===== src/rtl/ahb_lite_initiator.sv =====
// AHB-Lite single-transfer initiator.
// Takes one command at a time, runs it as a single NONSEQ transfer and returns
// one response carrying read data, error flags and the number of data-phase
// wait states. Misaligned or illegal-size commands never reach the bus.
//
// state | meaning
// ------+-------------------------------------------------------------
// IDLE  | ready for a command (cmd_ready high)
// ADDR  | address phase, HTRANS=NONSEQ, held until HREADY
// DATA  | data phase, counting wait states and watching HRESP
// RESP  | response presented on rsp_*, waits for rsp_ready
module ahb_lite_initiator #(
    parameter int WAIT_W = 8
) (
    input  logic              HCLK,
    input  logic              HRESETn,
    input  logic              cmd_valid,
    output logic              cmd_ready,
    input  logic              cmd_write,
    input  logic [31:0]       cmd_addr,
    input  logic [31:0]       cmd_wdata,
    input  logic [2:0]        cmd_size,
    output logic              rsp_valid,
    input  logic              rsp_ready,
    output logic [31:0]       rsp_rdata,
    output logic              rsp_err,
    output logic              rsp_misalign,
    output logic [WAIT_W-1:0] rsp_waits,
    output logic [31:0]       HADDR,
    output logic [1:0]        HTRANS,
    output logic              HWRITE,
    output logic [2:0]        HSIZE,
    output logic [31:0]       HWDATA,
    input  logic [31:0]       HRDATA,
    input  logic              HREADY,
    input  logic              HRESP
);

    typedef enum logic [1:0] {
        S_IDLE = 2'd0,
        S_ADDR = 2'd1,
        S_DATA = 2'd2,
        S_RESP = 2'd3
    } state_t;

    localparam logic [WAIT_W-1:0] WAIT_MAX = '1;

    state_t            state;
    state_t            state_nxt;
    logic              accept;
    logic              cmd_bad;
    logic              err_q;
    logic [WAIT_W-1:0] wait_cnt;

    assign accept  = (state == S_IDLE) && cmd_valid;
    assign cmd_bad = (cmd_size > 3'd2) ||
                     ((cmd_size == 3'd1) && cmd_addr[0]) ||
                     ((cmd_size == 3'd2) && (cmd_addr[1:0] != 2'b00));

    assign rsp_waits = wait_cnt;

    // State register
    always_ff @(posedge HCLK) begin
        if (!HRESETn) begin
            state <= S_IDLE;
        end else begin
            state <= state_nxt;
        end
    end

    // Next-state logic and state-decoded outputs
    always_comb begin
        state_nxt = state;
        HTRANS    = 2'b00;
        rsp_valid = 1'b0;
        cmd_ready = 1'b0;
        case (state)
            S_IDLE: begin
                cmd_ready = HRESETn;
                if (cmd_valid) begin
                    state_nxt = cmd_bad ? S_RESP : S_ADDR;
                end
            end
            S_ADDR: begin
                HTRANS = 2'b10;
                if (HREADY) begin
                    state_nxt = S_DATA;
                end
            end
            S_DATA: begin
                if (HREADY) begin
                    state_nxt = S_RESP;
                end
            end
            S_RESP: begin
                rsp_valid = 1'b1;
                if (rsp_ready) begin
                    state_nxt = S_IDLE;
                end
            end
            default: state_nxt = S_IDLE;
        endcase
    end

    // Command capture, wait counting, error latch and response fields
    always_ff @(posedge HCLK) begin
        if (!HRESETn) begin
            HADDR        <= '0;
            HWRITE       <= 1'b0;
            HSIZE        <= '0;
            HWDATA       <= '0;
            wait_cnt     <= '0;
            err_q        <= 1'b0;
            rsp_rdata    <= '0;
            rsp_err      <= 1'b0;
            rsp_misalign <= 1'b0;
        end else begin
            if (accept) begin
                wait_cnt     <= '0;
                err_q        <= 1'b0;
                rsp_rdata    <= '0;
                rsp_err      <= cmd_bad;
                rsp_misalign <= cmd_bad;
                // Rejected commands leave the bus-facing registers untouched.
                if (!cmd_bad) begin
                    HADDR  <= cmd_addr;
                    HWRITE <= cmd_write;
                    HSIZE  <= cmd_size;
                    // HWDATA only tracks writes so a read leaves it unchanged.
                    if (cmd_write) begin
                        HWDATA <= cmd_wdata;
                    end
                end
            end
            if (state == S_DATA) begin
                if (!HREADY) begin
                    if (wait_cnt != WAIT_MAX) begin
                        wait_cnt <= wait_cnt + 1'b1;
                    end
                    if (HRESP) begin
                        err_q <= 1'b1;
                    end
                end else begin
                    rsp_err <= HRESP | err_q;
                    if (!HWRITE && !HRESP && !err_q) begin
                        rsp_rdata <= HRDATA;
                    end
                end
            end
        end
    end

endmodule


===== config.mk =====
export PLATFORM = asap7
export DESIGN_NAME = ahb_lite_initiator
export DESIGN_NICKNAME = d
export VERILOG_FILES = /design/src/rtl/ahb_lite_initiator.sv
export SDC_FILE = /design/constraint.sdc
export NUM_CORES = 1
export LEC_CHECK = 0
export BUFFER_PORTS_ARGS = -buffer_cell BUFx2_ASAP7_75t_R
export CORE_MARGIN = 3
export CORE_UTILIZATION = 52
export CORNER = WC
export CTS_CLUSTER_SIZE = 16
export DETAILED_ROUTE_END_ITERATION = 7
export GPL_TIMING_DRIVEN = 0
export HOLD_SLACK_MARGIN = 5.0
export PLACE_DENSITY = 0.82
export SYNTH_ARGS = -nofsm -noshare
export SYNTH_HDL_FRONTEND = slang
export SYNTH_SLANG_ARGS = --single-unit

===== constraint.sdc =====
# times in ps, capacitances in fF
create_clock -name HCLK -period 490 [get_ports HCLK]
set_clock_uncertainty 5 [all_clocks]
set_input_delay 24.5 -clock HCLK [delete_from_list [all_inputs] [get_ports HCLK]]
set_output_delay 24.5 -clock HCLK [all_outputs]
set_load 5 [all_outputs]

==> impl_results.md, run 1 <==
- Cells after Synth: roughly 650
- Clock-pin slew on the worst setup and hold paths: 21 ps
- Int Pwr: 463 uW
- WL M2: approximately 830 um
- Post-route cell area: 121 sq um
- PD cells: 5140 mW/mm^2
- Post-route ant nets: 0
- Total chip power: 621 uW
- Total gr overflow: 0
- Hold Vio Cnt, Final: 0
- Sw power: 156 uW
- Hold_sp: cmd_size[0]
- Max-slew headroom: 71.8%
- Flops & latches, synth: 113
- IO Pins: 220
- Total core area: 152 sq um
- CP required: ~580 ps
- Overall die height: 18.5 um
- Clk network pwr share: a little over two fifths
- Status: complete, no violations
- Layout net count: ~1200
- Least-Margin Pin Slew: ~90 ps
- N_diodes: 0
- Post-DP HPWL: 1.84 mm
- Kind of critical path: flip-flop to flip-flop
- Layout cell share with drive strength beyond 1: 66.6%
- Largest net degree at the start of global routing: 17
- Distinct cells, synth: 34
- DR vias/cell: 6.26
- Wire length on M4: between 400 and 500 um
- Worst EP arrival: 533 ps
- Post-Syn Area: 81.6 sq um
- Max Clk Rate: 2280 MHz
- CTS Buffer Depth: 2
- Synth warnings: 1
- Final setup vio count: 0
- Logic pwr share: roughly a fifth
- WL M3: ~1.2 mm
- Residual DRC count: 0
- CP bufs+invs: 4
- Element type at the critical path start: flip-flop
- Avg Synthesized Cell Area: ~0.13 sq um
- Rows: 45
- Most frequent cells in the layout: BUFx2 (481), INVx1 (114), DFFHQNx1 (113)
- Hold slack final: 11.7 ps
- DP Area: 100 sq um
- CP max-delay cell: DFFHQNx1
- First-pass GRT wire length: ~4 mm
- Top cell family by delay on the critical path: buffers and inverters
- Worst Path Max Fanout: 10
- Most common cell after layout, fill and taps aside: BUFx2
- Syn Nets: 757
- PortBufs: 217
- Share of power burned in registers: a little under two fifths
- Worst reg2reg startpoint: state[0]
- HP Class: input pin to flip-flop
- Final WL: approximately 2.7 mm
- Initial Util: approximately 54%
- Setup repair bufs after CTS: 0
- Setup TNS: 0 ps
- Crit path capture type: flip-flop
- Final number of max-transition violations: 0
- Period utilisation layout: 89.6%
- Crit-path cells: BUFx3 > AND5x1 > BUFx3 > BUFx2 > AND3x1 > OA21x2 > BUFx2
- DR WL/cell: 2.25 um
- CTS root buf: BUFx4
- RSZ-0062 raised after global routing: no
- Switch share: 25.2%
- Layout fillers: 660
- Via count: roughly 7500
- Area Growth Syn to Fin: 48.0%
- Peak VDD IR: 0.00273 V
- CTS H-tree depth: 4
- Max stage delay on crit path: 91 ps
- Global-route total usage across every layer: approximately 9.2%
- Crit. Startpoint: state[0]
- Routability congestion estimate: 0.563
- Tmin final: 439 ps
- Sequential area share after synthesis: 40.4%
- Vias in the first global route: 7230
- Die area: roughly 340 sq um
- Die X-Extent: 18.5 um
- CTS tree: done
- DRT Pass-1 Iters: 4
- Total CTS buffers: 17
- # Max-Cap Violations: 0
- Worst-skew pair later-pin latency: 122 ps
- Clk sinks: 113
- Initial DRC count: 149
- Leak pwr: 1.92 uW
[through the flow]
stage          std cells  utilization (%)  setup WS [ps]
2_1_floorplan        651                -           85.8
3_3_place_gp         958             66.0           68.5
3_5_place_dp         958             66.0           68.7
4_1_cts             1189             79.4           56.6
5_1_grt             1196             79.7           38.5
6_report            1196             79.7           51.1
[power by group through the flow]
stage	registers [uW]	logic (uW)	clock network (uW)
after CTS	233	116	270
final	233	119	269
after floorplan	239	68.4	0
after detailed placement	240	96.6	0
after global routing	233	124	279
after global placement	240	96.2	0
[worst reg2reg max path: cells and delay by family (launching register included)]
kind | cells | stage delay [ps]
flops | 1 | 91
compound gates | 1 | 33
buf+inv | 4 | 176
simple gates | 2 | 112
[metal layers]
metal,track usage (%),vias to the layer above,part of all wire (%)
M7,0,-,0.037
M6,0,2,0
M5,4.01,4,6.6
M4,7.57,124,17
M3,17.4,570,45
M2,16.1,3813,31
M1,-,2975,-
[worst paths after layout]
kind              cells past startpoint           end  slack [ps]
setup reg to reg                      7  rsp_rdata[9]          51
setup / recovery                      7  rsp_rdata[9]          51
hold / removal                        4      HSIZE[0]          12
hold reg to reg                       2      HSIZE[2]          84
[logic make-up (layout without fill, tap and decap cells)]
group                  count (synthesis)  count (layout)  share of synthesized area, %
buffers and inverters                244             699                          20.0
AO/OA/AOI/OAI                        194             194                          28.4
flip-flops                           113             113                          40.4
AND/OR/NAND/NOR                       98              98                          10.9
other                                  1               1                        0.0536
XOR/XNOR                               1               1                         0.196
[cell usage after synthesis]
| library cell | count | area share, % |
|---|---|---|
| OAI21x1 | 4 | 0.57 |
| AO221x1 | 2 | 0.36 |
| BUFx2 | 58 | 5.2 |
| TIELOx1 | 1 | 0.054 |
| AND3x1 | 39 | 4.2 |
| OA31x2 | 1 | 0.27 |
| BUFx3 | 50 | 5.4 |
| AOI21x1 | 2 | 0.29 |
| OA21x2 | 36 | 4.5 |
| AND4x1 | 1 | 0.13 |
| AOI211x1 | 33 | 7.1 |
| BUFx6f | 17 | 3.0 |
| AND5x1 | 1 | 0.14 |
| OR5x1 | 2 | 0.29 |
| NOR2x1 | 2 | 0.21 |
| OR3x1 | 4 | 0.43 |
| OR2x4 | 1 | 0.14 |
| OR2x2 | 36 | 3.9 |
| AO22x1 | 1 | 0.16 |
| OR4x1 | 1 | 0.13 |
| INVx1 | 114 | 6.1 |
| AO211x2 | 1 | 0.29 |
| AO32x1 | 4 | 0.57 |
| INVx2 | 5 | 0.36 |
| XOR2x2 | 1 | 0.20 |
| OR5x2 | 1 | 0.16 |
| DFFHQNx1 | 113 | 40 |
| AO21x1 | 39 | 4.2 |
| NAND2x1 | 4 | 0.43 |
| AND2x2 | 4 | 0.43 |
| OA211x2 | 70 | 10 |
| NAND2x2 | 1 | 0.18 |
| OAI22x1 | 1 | 0.18 |
| NAND3x1 | 1 | 0.20 |
[flip-flops by register name, indices dropped and copies added, names as in the netlist]
register,flops
rsp_rdata,32
rsp_waits,8
rsp_misalign,1
HSIZE,3
rsp_err,1
HWDATA,32
err_q,1
HWRITE,1
HADDR,32
state,2
[repair_timing]
action                                 in CTS  in global routing
hold buffers                              199                  7
endpoints found under the hold margin     110                  7
resized for setup                           0                  0
[final cells by class]
| cell class | count | area (sq um) | share of cell area, % |
|---|---|---|---|
| buffer | 125 | 11.1 | 9.17 |
| clock buffer | 23 | 4.97 | 4.12 |
| clock inverter | 9 | 0.744 | 0.616 |
| inverter | 119 | 5.28 | 4.37 |
| multi-input combinational | 293 | 32.3 | 26.7 |
| sequential | 113 | 33.0 | 27.3 |
| tap | 90 | 2.62 | 2.17 |
| tie | 1 | 0.0437 | 0.0362 |
| timing repair buffer | 423 | 30.8 | 25.5 |
(Power assumes the default switching activity.)
==> inputs of run 2 (changes only) <==
Settings changed: BUFFER_PORTS_ARGS -buffer_cell BUFx2_ASAP7_75t_R to not set, CORE_UTILIZATION 52 to 55, DONT_BUFFER_PORTS set to 1, PLACE_DENSITY 0.82 to 0.72.
==> impl_results.md, run 2 (synthesis results as in run 1) <==
- Rows: 44 (was 45)
- Element type at the critical path start: flip-flop (unchanged)
- Clk network pwr share: 44.0% (was 43.4%)
- Least-Margin Pin Slew: 117 ps (was 90.2 ps)
- Routability congestion estimate: 0.555 (was 0.563)
- HP Class: input pin to flip-flop (unchanged)
- Initial DRC count: 172 (was 149)
- Hold Vio Cnt, Final: 0 (unchanged)
- Worst Hold Path EP: rsp_rdata[10] (was HSIZE[0])
- Area Growth Syn to Fin: 37.6% (was 48.0%)
- Total gr overflow: 0 (unchanged)
- Switch share: 24.4% (was 25.2%)
- IO Pins: 220 (unchanged)
- CTS H-tree depth: 4 (unchanged)
- Residual DRC count: 0 (unchanged)
- PD cells: 5350 mW/mm^2 (was 5140 mW/mm^2)
- CTS Buffer Depth: 2 (unchanged)
- Crit-path cells: NAND3x1 > AOI211x1 > BUFx6f > NAND2x2 > BUFx6f > OA211x2 > BUFx2 > BUFx6f > BUFx2 (was BUFx3 > AND5x1 > BUFx3 > BUFx2 > AND3x1 > OA21x2 > BUFx2)
- Kind of critical path: flip-flop to flip-flop (unchanged)
- Overall die height: 18.2 um (was 18.5 um)
- Via count: 7097 (was 7488)
- Int Pwr: 453 uW (was 463 uW)
- Peak VDD IR: 0.00222 V (was 0.00273 V)
- PortBufs: 0 (was 217)
- Hold path cells: 5 (was 4)
- Post-CTS Resized: 0 (unchanged)
- DR vias/cell: 6.57 (was 6.26)
- CP bufs+invs: 5 (was 4)
- First-pass GRT wire length: 3.43 mm (was 3.93 mm)
- Final WL: 2.59 mm (was 2.69 mm)
- Status: complete, no violations (unchanged)
- Vias in the first global route: 6134 (was 7230)
- Top cell family by delay on the critical path: buffers and inverters (unchanged)
- Final setup vio count: 0 (unchanged)
- Layout net count: 1085 (was 1199)
- Most frequent cells in the layout: BUFx2 (368), INVx1 (114), DFFHQNx1 (113) (was BUFx2 (481), INVx1 (114), DFFHQNx1 (113))
- Total CTS buffers: 17 (unchanged)
- Max Clk Rate: 2110 MHz (was 2280 MHz)
- Worst reg2reg startpoint: state[1] (was state[0])
- RR Endpoint: HWDATA[27] (was rsp_rdata[9])
- Total core area: 144 sq um (was 152 sq um)
- Layout fillers: 636 (was 660)
- RSZ-0062 raised after global routing: no (unchanged)
- Global-route total usage across every layer: 8.47% (was 9.15%)
- Die X-Extent: 18.2 um (was 18.5 um)
- Layout cell share with drive strength beyond 1: 62.8% (was 66.6%)
- Largest net degree at the start of global routing: 17 (unchanged)
- Clk sinks: 113 (unchanged)
- Tmin final: 474 ps (was 439 ps)
- Multi-input gate area: 32.3 sq um (unchanged)
- Hold slack final: 10.8 ps (was 11.7 ps)
- CTS tree: done (unchanged)
- Cell mode on critical path: BUFx6f
- FF-to-FF path depth: 9 (was 7)
- Hold_sp: HRDATA[10] (was cmd_size[0])
- Reg2Reg Setup Slack: 16 ps (was 51 ps)
- Post-DP HPWL: 1.78 mm (was 1.84 mm)
- Period utilisation layout: 96.7% (was 89.6%)
- DR WL/cell: 2.40 um (was 2.25 um)
- CP required: 584 ps (about the same)
- Most common cell after layout, fill and taps aside: BUFx2 (unchanged)
- Max stage delay on crit path: 96 ps (was 91 ps)
- Worst EP arrival: 568 ps (was 533 ps)
- Final number of max-transition violations: 0 (unchanged)
- Largest registers: HADDR x32, HWDATA x32, rsp_rdata x32 (unchanged)
- N_diodes: 0 (unchanged)
- Crit path capture type: flip-flop (unchanged)
- Reg area: 33.0 sq um (unchanged)
- Max-slew headroom: 63.3% (was 71.8%)
- Worst Path Max Fanout: 10 (unchanged)
- DRT Pass-1 Iters: 4 (unchanged)
- # Max-Cap Violations: 0 (unchanged)
- Setup TNS: 0 ps (unchanged)
- Die area: 331 sq um (was 343 sq um)
- Share of power burned in registers: 38.7% (was 37.5%)
- Leak pwr: 1.84 uW (was 1.92 uW)
- Logic pwr share: 17.2% (was 19.1%)
- CTS root buf: BUFx4 (unchanged)
- Clock-pin slew on the worst setup and hold paths: 21 ps (about the same)
- Initial Util: 56.5% (was 53.9%)
- Worst-skew pair later-pin latency: 120 ps (was 122 ps)
- Post-route ant nets: 0 (unchanged)
- Sw power: 147 uW (was 156 uW)
- CP max-delay cell: DFFHQNx1 (unchanged)
[run 2: changes by cell type in the layout (fill, tap and decap cells not counted), sizes merged]
cell | before | now
BUF | 571 | 461
INV | 128 | 124
[run 2: cell type report]
class | instances | area share, %
Tie cell | 1 | 0.0389
Tap cell | 88 | 2.28
Buffer | 125 | 9.87
Inverter | 119 | 4.70
Timing Repair Buffer | 309 | 20.1
Multi-Input combinational cell | 293 | 28.7
Clock inverter | 5 | 0.325
Clock buffer | 27 | 4.67
Sequential cell | 113 | 29.3
[run 2: worst min-delay path, delay by kind of cell]
kind                   cells  cell delay, ps
and+or+nand+nor            1              22
AOI/OAI and AO/OA          1              34
buffers and inverters      3              76
[run 2: how the worst max path moves through the flow]
| stage | slack (ps) | cells past startpoint | startpoint | to |
|---|---|---|---|---|
| 6_report | 16 | 9 | state[1] | HWDATA[27] |
| 2_1_floorplan | 86 | 6 | rsp_waits[0] | rsp_waits[2] |
| 3_5_place_dp | 67 | 6 | rsp_waits[0] | rsp_waits[3] |
| 4_1_cts | 23 | 9 | state[1] | HWDATA[25] |
| 5_1_grt | 1 | 9 | state[1] | HWDATA[27] |
| 3_3_place_gp | 72 | 7 | state[1] | HWDATA[24] |
[run 2: stage by stage]
| stage | utilization (%) | std cells | cell area [sq um] | power (uW) | setup slack (ps) |
|---|---|---|---|---|---|
| after floorplan | - | 651 | 81.6 | 308 | 85.8 |
| final | 77.8 | 1080 | 112 | 601 | 16.3 |
| after global placement | 58.3 | 739 | 84.2 | 315 | 71.7 |
| after detailed placement | 58.3 | 739 | 84.2 | 316 | 66.7 |
| after global routing | 77.8 | 1080 | 112 | 615 | 1.34 |
| after CTS | 70.1 | 927 | 101 | 587 | 23.0 |
[run 2: per-layer routing]
layer / wire, um / vias to the layer above / global-route usage (%)
M7: 0 / - / 0
M6: 0 / 0 / 0
M5: 200 / 4 / 4.65
M4: 459 / 147 / 7.60
M3: 1170 / 578 / 15.4
M2: 755 / 3621 / 14.4
M1: - / 2747 / -
[run 2: power by group through the flow]
| stage | Sequential, uW | Combinational [uW] | Clock (uW) |
|---|---|---|---|
| after floorplan | 239 | 68.4 | 0 |
| after global placement | 240 | 75.7 | 0 |
| after detailed placement | 240 | 76.6 | 0 |
| after CTS | 233 | 88.6 | 266 |
| after global routing | 233 | 108 | 274 |
| final | 233 | 104 | 265 |
[run 2: what timing repair did]
item                       4_1_cts  5_1_grt
hold endpoints to repair       112       64
hold buffers                   156      151
setup buffers                    0        2
setup endpoints to repair        0        1
==> inputs of run 3 (changes only) <==
Settings changed: CELL_PAD_IN_SITES_DETAIL_PLACEMENT set to 0, CELL_PAD_IN_SITES_GLOBAL_PLACEMENT set to 1, CORE_UTILIZATION 55 to 48, PLACE_DENSITY 0.72 to 0.81.
==> impl_results.md, run 3 (synthesis results as in run 1) <==
- Final WL: 2.62 mm (was 2.59 mm)
- First-pass GRT wire length: 3.55 mm (was 3.43 mm)
- Final std cells w/o fill: 1102 (was 1080)
- CTS tree: done (unchanged)
- Largest net degree at the start of global routing: 17 (unchanged)
- Rows: 47 (was 44)
- Die area: 362 sq um (was 331 sq um)
- # Max-Cap Violations: 0 (unchanged)
- Initial Util: 49.4% (was 56.5%)
- Max-slew headroom: 65.2% (was 63.3%)
- Most common cell after layout, fill and taps aside: BUFx2 (unchanged)
- Setup TNS: 0 ps (unchanged)
- DR vias/cell: 6.46 (was 6.57)
- Worst Path Max Fanout: 10 (unchanged)
- Final Worst Setup Slack: 24.5 ps (was 16.3 ps)
- Most frequent cells in the layout: BUFx2 (385), INVx1 (114), DFFHQNx1 (113) (was BUFx2 (368), INVx1 (114), DFFHQNx1 (113))
- PortBufs: 0 (unchanged)
- Worst-skew pair later-pin latency: 122 ps (was 120 ps)
- Clock-pin slew on the worst setup and hold paths: 20 ps (was 21 ps)
- Share of power burned in registers: 37.5% (was 38.7%)
- CTS root buf: BUFx4 (unchanged)
- Worst EP arrival: 560 ps (was 568 ps)
- Global-route total usage across every layer: 7.87% (was 8.47%)
- Crit path capture type: flip-flop (unchanged)
- Switch share: 24.0% (was 24.4%)
- Initial DRC count: 200 (was 172)
- RSZ-0062 raised after global routing: no (unchanged)
- PD cells: 5450 mW/mm^2 (was 5350 mW/mm^2)
- CP required: 585 ps (was 584 ps)
- Leak pwr: 1.87 uW (was 1.84 uW)
- Layout fillers: 732 (was 636)
- Routability congestion estimate: 0.562 (was 0.555)
- Crit-path cells: NAND3x1 > AOI211x1 > BUFx6f > NAND2x2 > BUFx6f > OA211x2 > BUFx2 > BUFx3 > BUFx2 (was NAND3x1 > AOI211x1 > BUFx6f > NAND2x2 > BUFx6f > OA211x2 > BUFx2 > BUFx6f > BUFx2)
- Multi-input gate area: 32.3 sq um (unchanged)
- Max stage delay on crit path: 97 ps (was 96 ps)
- Tmin final: 465 ps (was 474 ps)
- Layout net count: 1101 (was 1085)
- CP max-delay cell: DFFHQNx1 (unchanged)
- Clk network pwr share: 45.7% (was 44.0%)
- Least-Margin Pin Slew: 112 ps (was 117 ps)
- CTS H-tree depth: 4 (unchanged)
- Pre-CTS setup slack: 61.8 ps (was 66.7 ps)
- Status: complete, no violations (unchanged)
- DRT Pass-1 Iters: 4 (unchanged)
- WL M2: 791 um (was 755 um)
- Kind of critical path: flip-flop to flip-flop (unchanged)
- Placed insts: 745 (was 739)
- Max Clk Rate: 2150 MHz (was 2110 MHz)
- Post-route ant nets: 0 (unchanged)
- Logic pwr share: 16.9% (was 17.2%)
- Largest registers: HADDR x32, HWDATA x32, rsp_rdata x32 (unchanged)
- Total gr overflow: 0 (unchanged)
- N_diodes: 0 (unchanged)
- Residual DRC count: 0 (unchanged)
- Peak VDD IR: 0.00245 V (was 0.00222 V)
- Total chip power: 622 uW (was 601 uW)
- Hold Vio Cnt, Final: 0 (unchanged)
- Via count: 7124 (was 7097)
- Period utilisation layout: 95.0% (was 96.7%)
- Final number of max-transition violations: 0 (unchanged)
- Wire length on M4: 448 um (was 459 um)
- Area Growth Syn to Fin: 39.7% (was 37.6%)
- CTS Buffer Depth: 2 (unchanged)
- Post-DP HPWL: 1.85 mm (was 1.78 mm)
- Vias in the first global route: 6087 (was 6134)
- IO Pins: 220 (unchanged)
- Layout cell share with drive strength beyond 1: 63.4% (was 62.8%)
- Sw power: 149 uW (was 147 uW)
- Die X-Extent: 19.0 um (was 18.2 um)
- DR WL/cell: 2.38 um (was 2.40 um)
- Total core area: 165 sq um (was 144 sq um)
- WL M3: 1.18 mm (was 1.17 mm)
- Element type at the critical path start: flip-flop (unchanged)
- HP Class: input pin to flip-flop (unchanged)
- Clk sinks: 113 (unchanged)
- Total CTS buffers: 17 (unchanged)
- Int Pwr: 470 uW (was 453 uW)
- Overall die height: 19.0 um (was 18.2 um)
- Reg area: 33.0 sq um (unchanged)
- Final setup vio count: 0 (unchanged)
-- run 3: cell types whose count changed in the layout (fill, tap and decap cells not counted) --
cell | before | now
BUFx2 | 368 | 385
INVx5 | 0 | 1
BUFx24 | 1 | 2
INVx3 | 5 | 2
-- run 3: worst max-delay path: cells and delay by family (launching register included) --
kind / cells / cell delay [ps]
simple gates: 2 / 85
compound gates: 2 / 86
flops: 1 / 97
buf+inv: 5 / 168
-- run 3: final timing paths --
kind                     start           end  slack, ps  cells after the start
setup reg to reg      state[1]    HWDATA[16]         25                      9
setup / recovery      state[1]    HWDATA[16]         25                      9
hold reg to reg   rsp_waits[7]  rsp_waits[7]        108                      2
hold / removal         HRESETn     HADDR[28]          9                      3
-- run 3: through the flow --
stage               area, sq um  hold slack [ps]  utilization, %
floorplan                  81.6             50.2               -
global placement           84.4             54.3            51.1
global route                114             4.71            69.1
CTS                         102            -55.5            61.6
detailed placement         84.4             55.5            51.1
finish                      114             9.23            69.1
-- run 3: power by group through the flow --
stage          registers, uW  clock network [uW]  logic, uW
6_report                 233                 284        105
5_1_grt                  233                 294        109
4_1_cts                  233                 286       88.7
3_5_place_dp             240                   0       76.6
3_3_place_gp             240                   0       75.9
2_1_floorplan            239                   0       68.4
-- run 3: repair_timing --
action,in CTS,in global routing
endpoints found under the hold margin,111,74
gates resized for setup,0,0
hold buffers,157,167
setup endpoints to repair,0,2
setup buffers,0,1
-- run 3: cell type report --
class	count	area share [%]
Clock buffer	29	5.05
Timing Repair Buffer	325	20.8
Buffer	125	9.71
Multi-Input combinational cell	293	28.3
Tap cell	94	2.40
Inverter	119	4.63
Clock inverter	3	0.217
Sequential cell	113	28.9
Tie cell	1	0.0383
-- run 3: layer usage --
layer	up-vias	GRT usage (%)	part of all wire, %
M7	-	0	0
M6	0	0	0
M1	2779	-	-
M3	512	13.8	45
M4	135	7.05	17
M5	0	4.72	7.7
M2	3698	13.7	30
